$ cat src/rtl/neuron_accumulator.sv
// neuron_accumulator: sequential reduction of 33 signed 32-bit product lanes
// (32 weighted inputs + bias lane 32) into one saturated, optionally ReLU'd
// pre-activation sum, delivered over a valid/ready handshake.
//
//   state | meaning
//   IDLE  | ready for a new product vector
//   ACCUM | summing LANES_PER_CYCLE latched lanes per clock
//   DONE  | result valid, waiting for downstream ready
module neuron_accumulator #(
  parameter int LANES_PER_CYCLE = 1,
  parameter int ACC_W           = 40,
  parameter int RELU            = 0
) (
  input  logic             clk,
  input  logic             rst_n,
  input  logic             in_valid,
  output logic             in_ready,
  input  logic [32:0][31:0] in_prod,
  input  logic [32:0]      in_enable,
  output logic             out_valid,
  input  logic             out_ready,
  output logic [31:0]      out_sum,
  output logic             out_overflow
);

  localparam int L  = LANES_PER_CYCLE;
  localparam int G  = (33 + L - 1) / L;
  localparam int GW = (G > 1) ? $clog2(G) : 1;
  localparam logic [GW-1:0] LAST_GRP = GW'(G - 1);
  localparam logic signed [ACC_W-1:0] SAT_MAX = {{(ACC_W-31){1'b0}}, {31{1'b1}}};
  localparam logic signed [ACC_W-1:0] SAT_MIN = {{(ACC_W-31){1'b1}}, {31{1'b0}}};

  typedef enum logic [1:0] {IDLE, ACCUM, DONE} state_t;

  state_t                  r_state;
  state_t                  w_next;
  logic [32:0][31:0]       r_prod;
  logic [32:0]             r_mask;
  logic [GW-1:0]           r_grp;
  logic signed [ACC_W-1:0] r_acc;
  logic [31:0]             r_sum;
  logic                    r_ovf;

  logic signed [ACC_W-1:0] w_part;
  logic signed [ACC_W-1:0] w_acc_next;
  logic [6:0]              w_idx;
  logic [31:0]             w_sum;
  logic                    w_ovf;
  logic                    w_accept;
  logic                    w_last;
  logic                    w_unused;

  // Bias lane is never maskable, so the incoming bit 32 has no effect.
  assign w_unused = in_enable[32];

  assign in_ready     = (r_state == IDLE);
  assign out_valid    = (r_state == DONE);
  assign out_sum      = r_sum;
  assign out_overflow = r_ovf;
  assign w_accept     = in_valid && (r_state == IDLE);
  assign w_last       = (r_grp == LAST_GRP);

  // Sum the enabled lanes of the current group; indices past 32 contribute 0.
  always_comb begin
    w_part = '0;
    w_idx  = '0;
    for (int j = 0; j < L; j++) begin
      w_idx = 7'(r_grp) * 7'(L) + 7'(j);
      if ((w_idx <= 7'd32) && r_mask[w_idx[5:0]]) begin
        w_part = w_part + {{(ACC_W-32){r_prod[w_idx[5:0]][31]}}, r_prod[w_idx[5:0]]};
      end
    end
    w_acc_next = r_acc + w_part;
  end

  // Saturate the final accumulator to 32 bits, then optional ReLU clamp.
  always_comb begin
    w_ovf = 1'b0;
    w_sum = w_acc_next[31:0];
    if (w_acc_next > SAT_MAX) begin
      w_ovf = 1'b1;
      w_sum = 32'h7FFF_FFFF;
    end else if (w_acc_next < SAT_MIN) begin
      w_ovf = 1'b1;
      w_sum = 32'h8000_0000;
    end
    if ((RELU != 0) && w_sum[31]) begin
      w_sum = '0;
    end
  end

  // State register.
  always_ff @(posedge clk or negedge rst_n) begin
    if (!rst_n) r_state <= IDLE;
    else        r_state <= w_next;
  end

  // Next-state decode.
  always_comb begin
    w_next = r_state;
    case (r_state)
      IDLE:    if (w_accept)  w_next = ACCUM;
      ACCUM:   if (w_last)    w_next = DONE;
      DONE:    if (out_ready) w_next = IDLE;
      default: w_next = IDLE;
    endcase
  end

  // Lane latch, accumulation and result register; result only loads on the
  // last group so it holds steady through DONE and afterwards.
  always_ff @(posedge clk or negedge rst_n) begin
    if (!rst_n) begin
      r_prod <= '0;
      r_mask <= '0;
      r_grp  <= '0;
      r_acc  <= '0;
      r_sum  <= '0;
      r_ovf  <= 1'b0;
    end else if (w_accept) begin
      r_prod <= in_prod;
      r_mask <= {1'b1, in_enable[31:0]};
      r_grp  <= '0;
      r_acc  <= '0;
    end else if (r_state == ACCUM) begin
      r_acc <= w_acc_next;
      r_grp <= r_grp + GW'(1);
      if (w_last) begin
        r_sum <= w_sum;
        r_ovf <= w_ovf;
      end
    end
  end

endmodule
$ cat config.mk
export PLATFORM = asap7
export DESIGN_NAME = neuron_accumulator
export DESIGN_NICKNAME = d
export VERILOG_FILES = /design/src/rtl/neuron_accumulator.sv
export SDC_FILE = /design/constraint.sdc
export NUM_CORES = 2
export LEC_CHECK = 0
export ABC_AREA = 1
export BUFFER_PORTS_ARGS = -buffer_cell BUFx2_ASAP7_75t_R
export CAP_MARGIN = 10
export CORE_ASPECT_RATIO = 0.5
export CORE_UTILIZATION = 31
export CORNER = WC
export DETAILED_ROUTE_END_ITERATION = 12
export GPL_TIMING_DRIVEN = 1
export SLEW_MARGIN = 15
export SYNTH_ARGS = -nofsm -noshare
export SYNTH_HDL_FRONTEND = slang
export SYNTH_SLANG_ARGS = --single-unit
$ cat constraint.sdc
# times in ps, capacitances in fF
create_clock -name clk -period 1700 [get_ports clk]
set_clock_uncertainty 10 [all_clocks]
set_input_delay 170 -clock clk [delete_from_list [all_inputs] [get_ports clk]]
set_output_delay 170 -clock clk [all_outputs]
set_load 2 [all_outputs]
==> results.json <==
{
  "p_clk_share_pct": 13.7,
  "hold_path.class": "primary input to asynchronous set/reset pin",
  "initial_core_util_pct": 31.15,
  "fmax_mhz": 662.4,
  "core_um2": 3119,
  "yosys.area_share.simple_pct": 19.43,
  "syn_inst": 6776,
  "cap_violations": 0,
  "power.internal_uw": 2439,
  "postCtsSetupBuffers": 0,
  "path_max_fanout": 42,
  "powerDensity_nw_per_um2": 3894,
  "rsz0062_at_grt": "no",
  "grt_max_degree": 93,
  "drt_wl_total_um": 32220,
  "start_kind": "flip-flop",
  "synth-main-ff-cell": "DFFASRHQNx1",
  "hpwl_um": 24680,
  "relSlewSlack_pct": 11.02,
  "dieArea_um2": 3375,
  "syn-cell-area_um2": 971.3,
  "p_leak_uw": 9.830,
  "synthXorXnorAreaFrac_pct": 1.139,
  "yosysSeqAreaShare_pct": 45.66,
  "worst_pin_slew_ps": 284.7,
  "ctsResizeCount": 0,
  "first_global_vias": 63180,
  "syn_avg_cell_area_um2": 0.1433,
  "critPathKind": "flip-flop to flip-flop",
  "track_usage_pct": 11.07,
  "p_sw_uw": 1948,
  "fin_nets": 9841,
  "drt_iter0_markers": 2054,
  "critPathRequiredTime_ps": 1809,
  "synth_fa_ha_area_share_pct": 0.01351,
  "crit_arrival_ps": 1618,
  "synth_cell_types": 39,
  "setup_violations": 0,
  "cts_root_buf": "BUFx16f",
  "insertion_delay_ps": 141,
  "area_delta_synth_final_pct": 16.24,
  "grt_pass1_wl_um": 43810,
  "ctsHoldBuffers": 0,
  "path_clk_slew_ps": 25,
  "vias": 71400,
  "yosys-top-cells-count": "1383 x NOR2x1, 1170 x DFFASRHQNx1, 1161 x AO21x1",
  "fin_crit_ps": 1510,
  "globalplace.congestion": 0.6001,
  "synth.most_common_cell": "NOR2x1",
  "clock-sinks": 1170,
  "cts_max_level": 3,
  "switching_share_pct": 44.31,
  "synth_comb_area_leader": "compound AO/OA/AOI/OAI gates",
  "finalHoldViolCount": 0,
  "gr-total-overflow": 0,
  "clk_path_buf_depth": 3,
  "drive_above_1_share_pct": 18.85,
  "cts_made_buffers": 68,
  "fp.dieH_um": 41.58,
  "outcome": "complete, no violations",
  "cts_tree": "done",
  "yosysWarnings": 1,
  "async_flop_share_pct": 100.0,
  "dr.pass1.iters": 4,
  "worst_setup_path_end_kind": "flip-flop",
  "slew_viol_final": 0,
  "synth_top_area_cell": "DFFASRHQNx1",
  "n_antenna_cell": 0,
  "rows": 146,
  "synth.top_cell.area_share_pct": 45.66,
  "pwr-share-seq_pct": 30.5,
  "peakVddDrop_mv": 2.720,
  "power_frac_comb_pct": 55.7,
  "synth_seq_cells": 1170,
  "via_per_inst": 7.667,
  "io_buffers": 1126,
  "fp.dieW_um": 81.16,
  "synth_compound_area_share_pct": 27.02,
  "ant_nets": 0,
  "fin_crit_sh_pct": 88.81,
  "drcViolationCount": 0,
  "pin_count": 1128,
  "tns_ps": 0,
  "p_total_uw": 4397,
  "synth_area_leaders": "DFFASRHQNx1 46%, NOR2x1 12%, AO21x1 10%, AOI21x1 7.2%, OAI21x1 6.2%",
  "routedWlPerCell_um": 3.460
}
[final cells by class]
cell class              instances  area (um2)
tie cells                    1170       51.18
flip-flops and latches       1170       443.5
well taps                     514       14.99
clock inverters                24       3.091
multi-input cells            4606       462.5
fillers                     15140        1990
clock buffers                  96       34.10
repair buffers               1266       98.75
inverters                     466       20.86
[logic make-up after synthesis]
| family | count (synthesis) |
|---|---|
| compound gates | 2502 |
| xor+xnor | 69 |
| fa+ha+maj | 1 |
| buf+inv | 999 |
| flops | 1170 |
| other cells | 1 |
| simple gates | 2034 |
[through the flow]
| step | util (%) | setup slack, ps | instances | hold WS, ps | area (um2) |
|---|---|---|---|---|---|
| global route | 36.20 | 137.1 | 9312 | 26.73 | 1129 |
| detailed placement | 34.92 | 244.2 | 9182 | 81.35 | 1089 |
| CTS | 36.11 | 239.6 | 9302 | 14.11 | 1126 |
| global placement | 34.92 | 250.1 | 9182 | 79.93 | 1089 |
| floorplan | - | 743.9 | 7945 | 76.90 | 1022 |
| finish | 36.20 | 190.2 | 9312 | 27.05 | 1129 |
[worst paths after layout]
path,startpoint,end,slack [ps],cells after the start
hold reg to reg,r_acc[39],r_acc[39],82,1
max in group asynchronous,rst_n,r_prod[379],1126,4
setup reg to reg,r_grp[1],out_sum[18],190,27
hold / removal,rst_n,r_prod[910],27,1
min in group clk,in_prod[66],r_prod[66],47,2
setup / recovery,r_grp[1],out_sum[18],190,27
[cells in the final DEF, fill, tap and decap left out, types with 3 or more instances in the layout]
cell type    netlist  routed
BUFx24             0      69
OA21x2            50      50
NOR3x1             6       6
INVx8              1       4
AND3x1            13      12
OAI21x1          514     514
BUFx8              0      11
AND4x1             5       5
BUFx10             2       9
NAND2x1          345     345
NAND3x1          134     134
BUFx2            350    1158
OAI22x1            4       4
INVx3              1      10
BUFx6f            20      23
OR3x1              4       4
AO32x1            38      38
INVx1            462     459
TIEHIx1            1    1170
NAND2x2            3       3
NOR2x1          1383    1383
BUFx3            101      32
NOR2x2             4       4
AOI211x1          38      38
XOR2x2            60      60
AOI21x1          603     603
BUFx16f            0       4
INVx6              0       3
BUFx5             15      52
AO21x1          1161    1161
AND2x2           121     121
AOI22x1           93      93
OR2x2             13      13
XNOR2x2            9       9
INVx4              0       5
DFFASRHQNx1     1170    1170
[worst max-delay path: stages (launching register included)]
cell and delay [ps]:
DFFASRHQNx1 185, INVx11 59, BUFx24 67, BUFx5 96, AOI21x1 52, OAI21x1 28, AOI21x1 36, OAI21x1 38
NAND2x1 64, OAI21x1 43, OAI21x1 52, NAND2x1 23, XOR2x2 67, NAND2x1 32, INVx1 23, NAND2x1 21
INVx1 27, AND2x2 40, NAND2x1 20, INVx1 20, OAI21x1 26, NAND3x1 26, NAND2x1 22, NOR2x1 22
NAND3x1 19, OAI21x1 90, BUFx3 118, AOI21x1 39
[registers in the layout, summed over array words and instances, names as in the netlist]
name / flops
out_overflow: 1
r_grp: 6
r_prod: 1056
r_mask: 33
out_sum: 32
r_acc: 40
r_state: 2
[power by group through the flow]
stage / combinational [uW] / sequential [uW] / clock [uW]
2_1_floorplan: 2110 / 1310 / 0
3_3_place_gp: 2420 / 1350 / 0
3_5_place_dp: 2440 / 1350 / 0
4_1_cts: 2440 / 1340 / 608
5_1_grt: 2570 / 1360 / 628
6_report: 2450 / 1340 / 604
[per-layer routing]
layer,vias to the layer above,track usage (%),wire length (um)
M7,-,0,1
M6,22,0.02360,7
M5,22,8.852,4505
M4,1521,2.517,2678
M3,4289,20.35,14180
M2,40510,23.43,10850
M1,25040,-,-
Power figures use the tool's default switching activity.
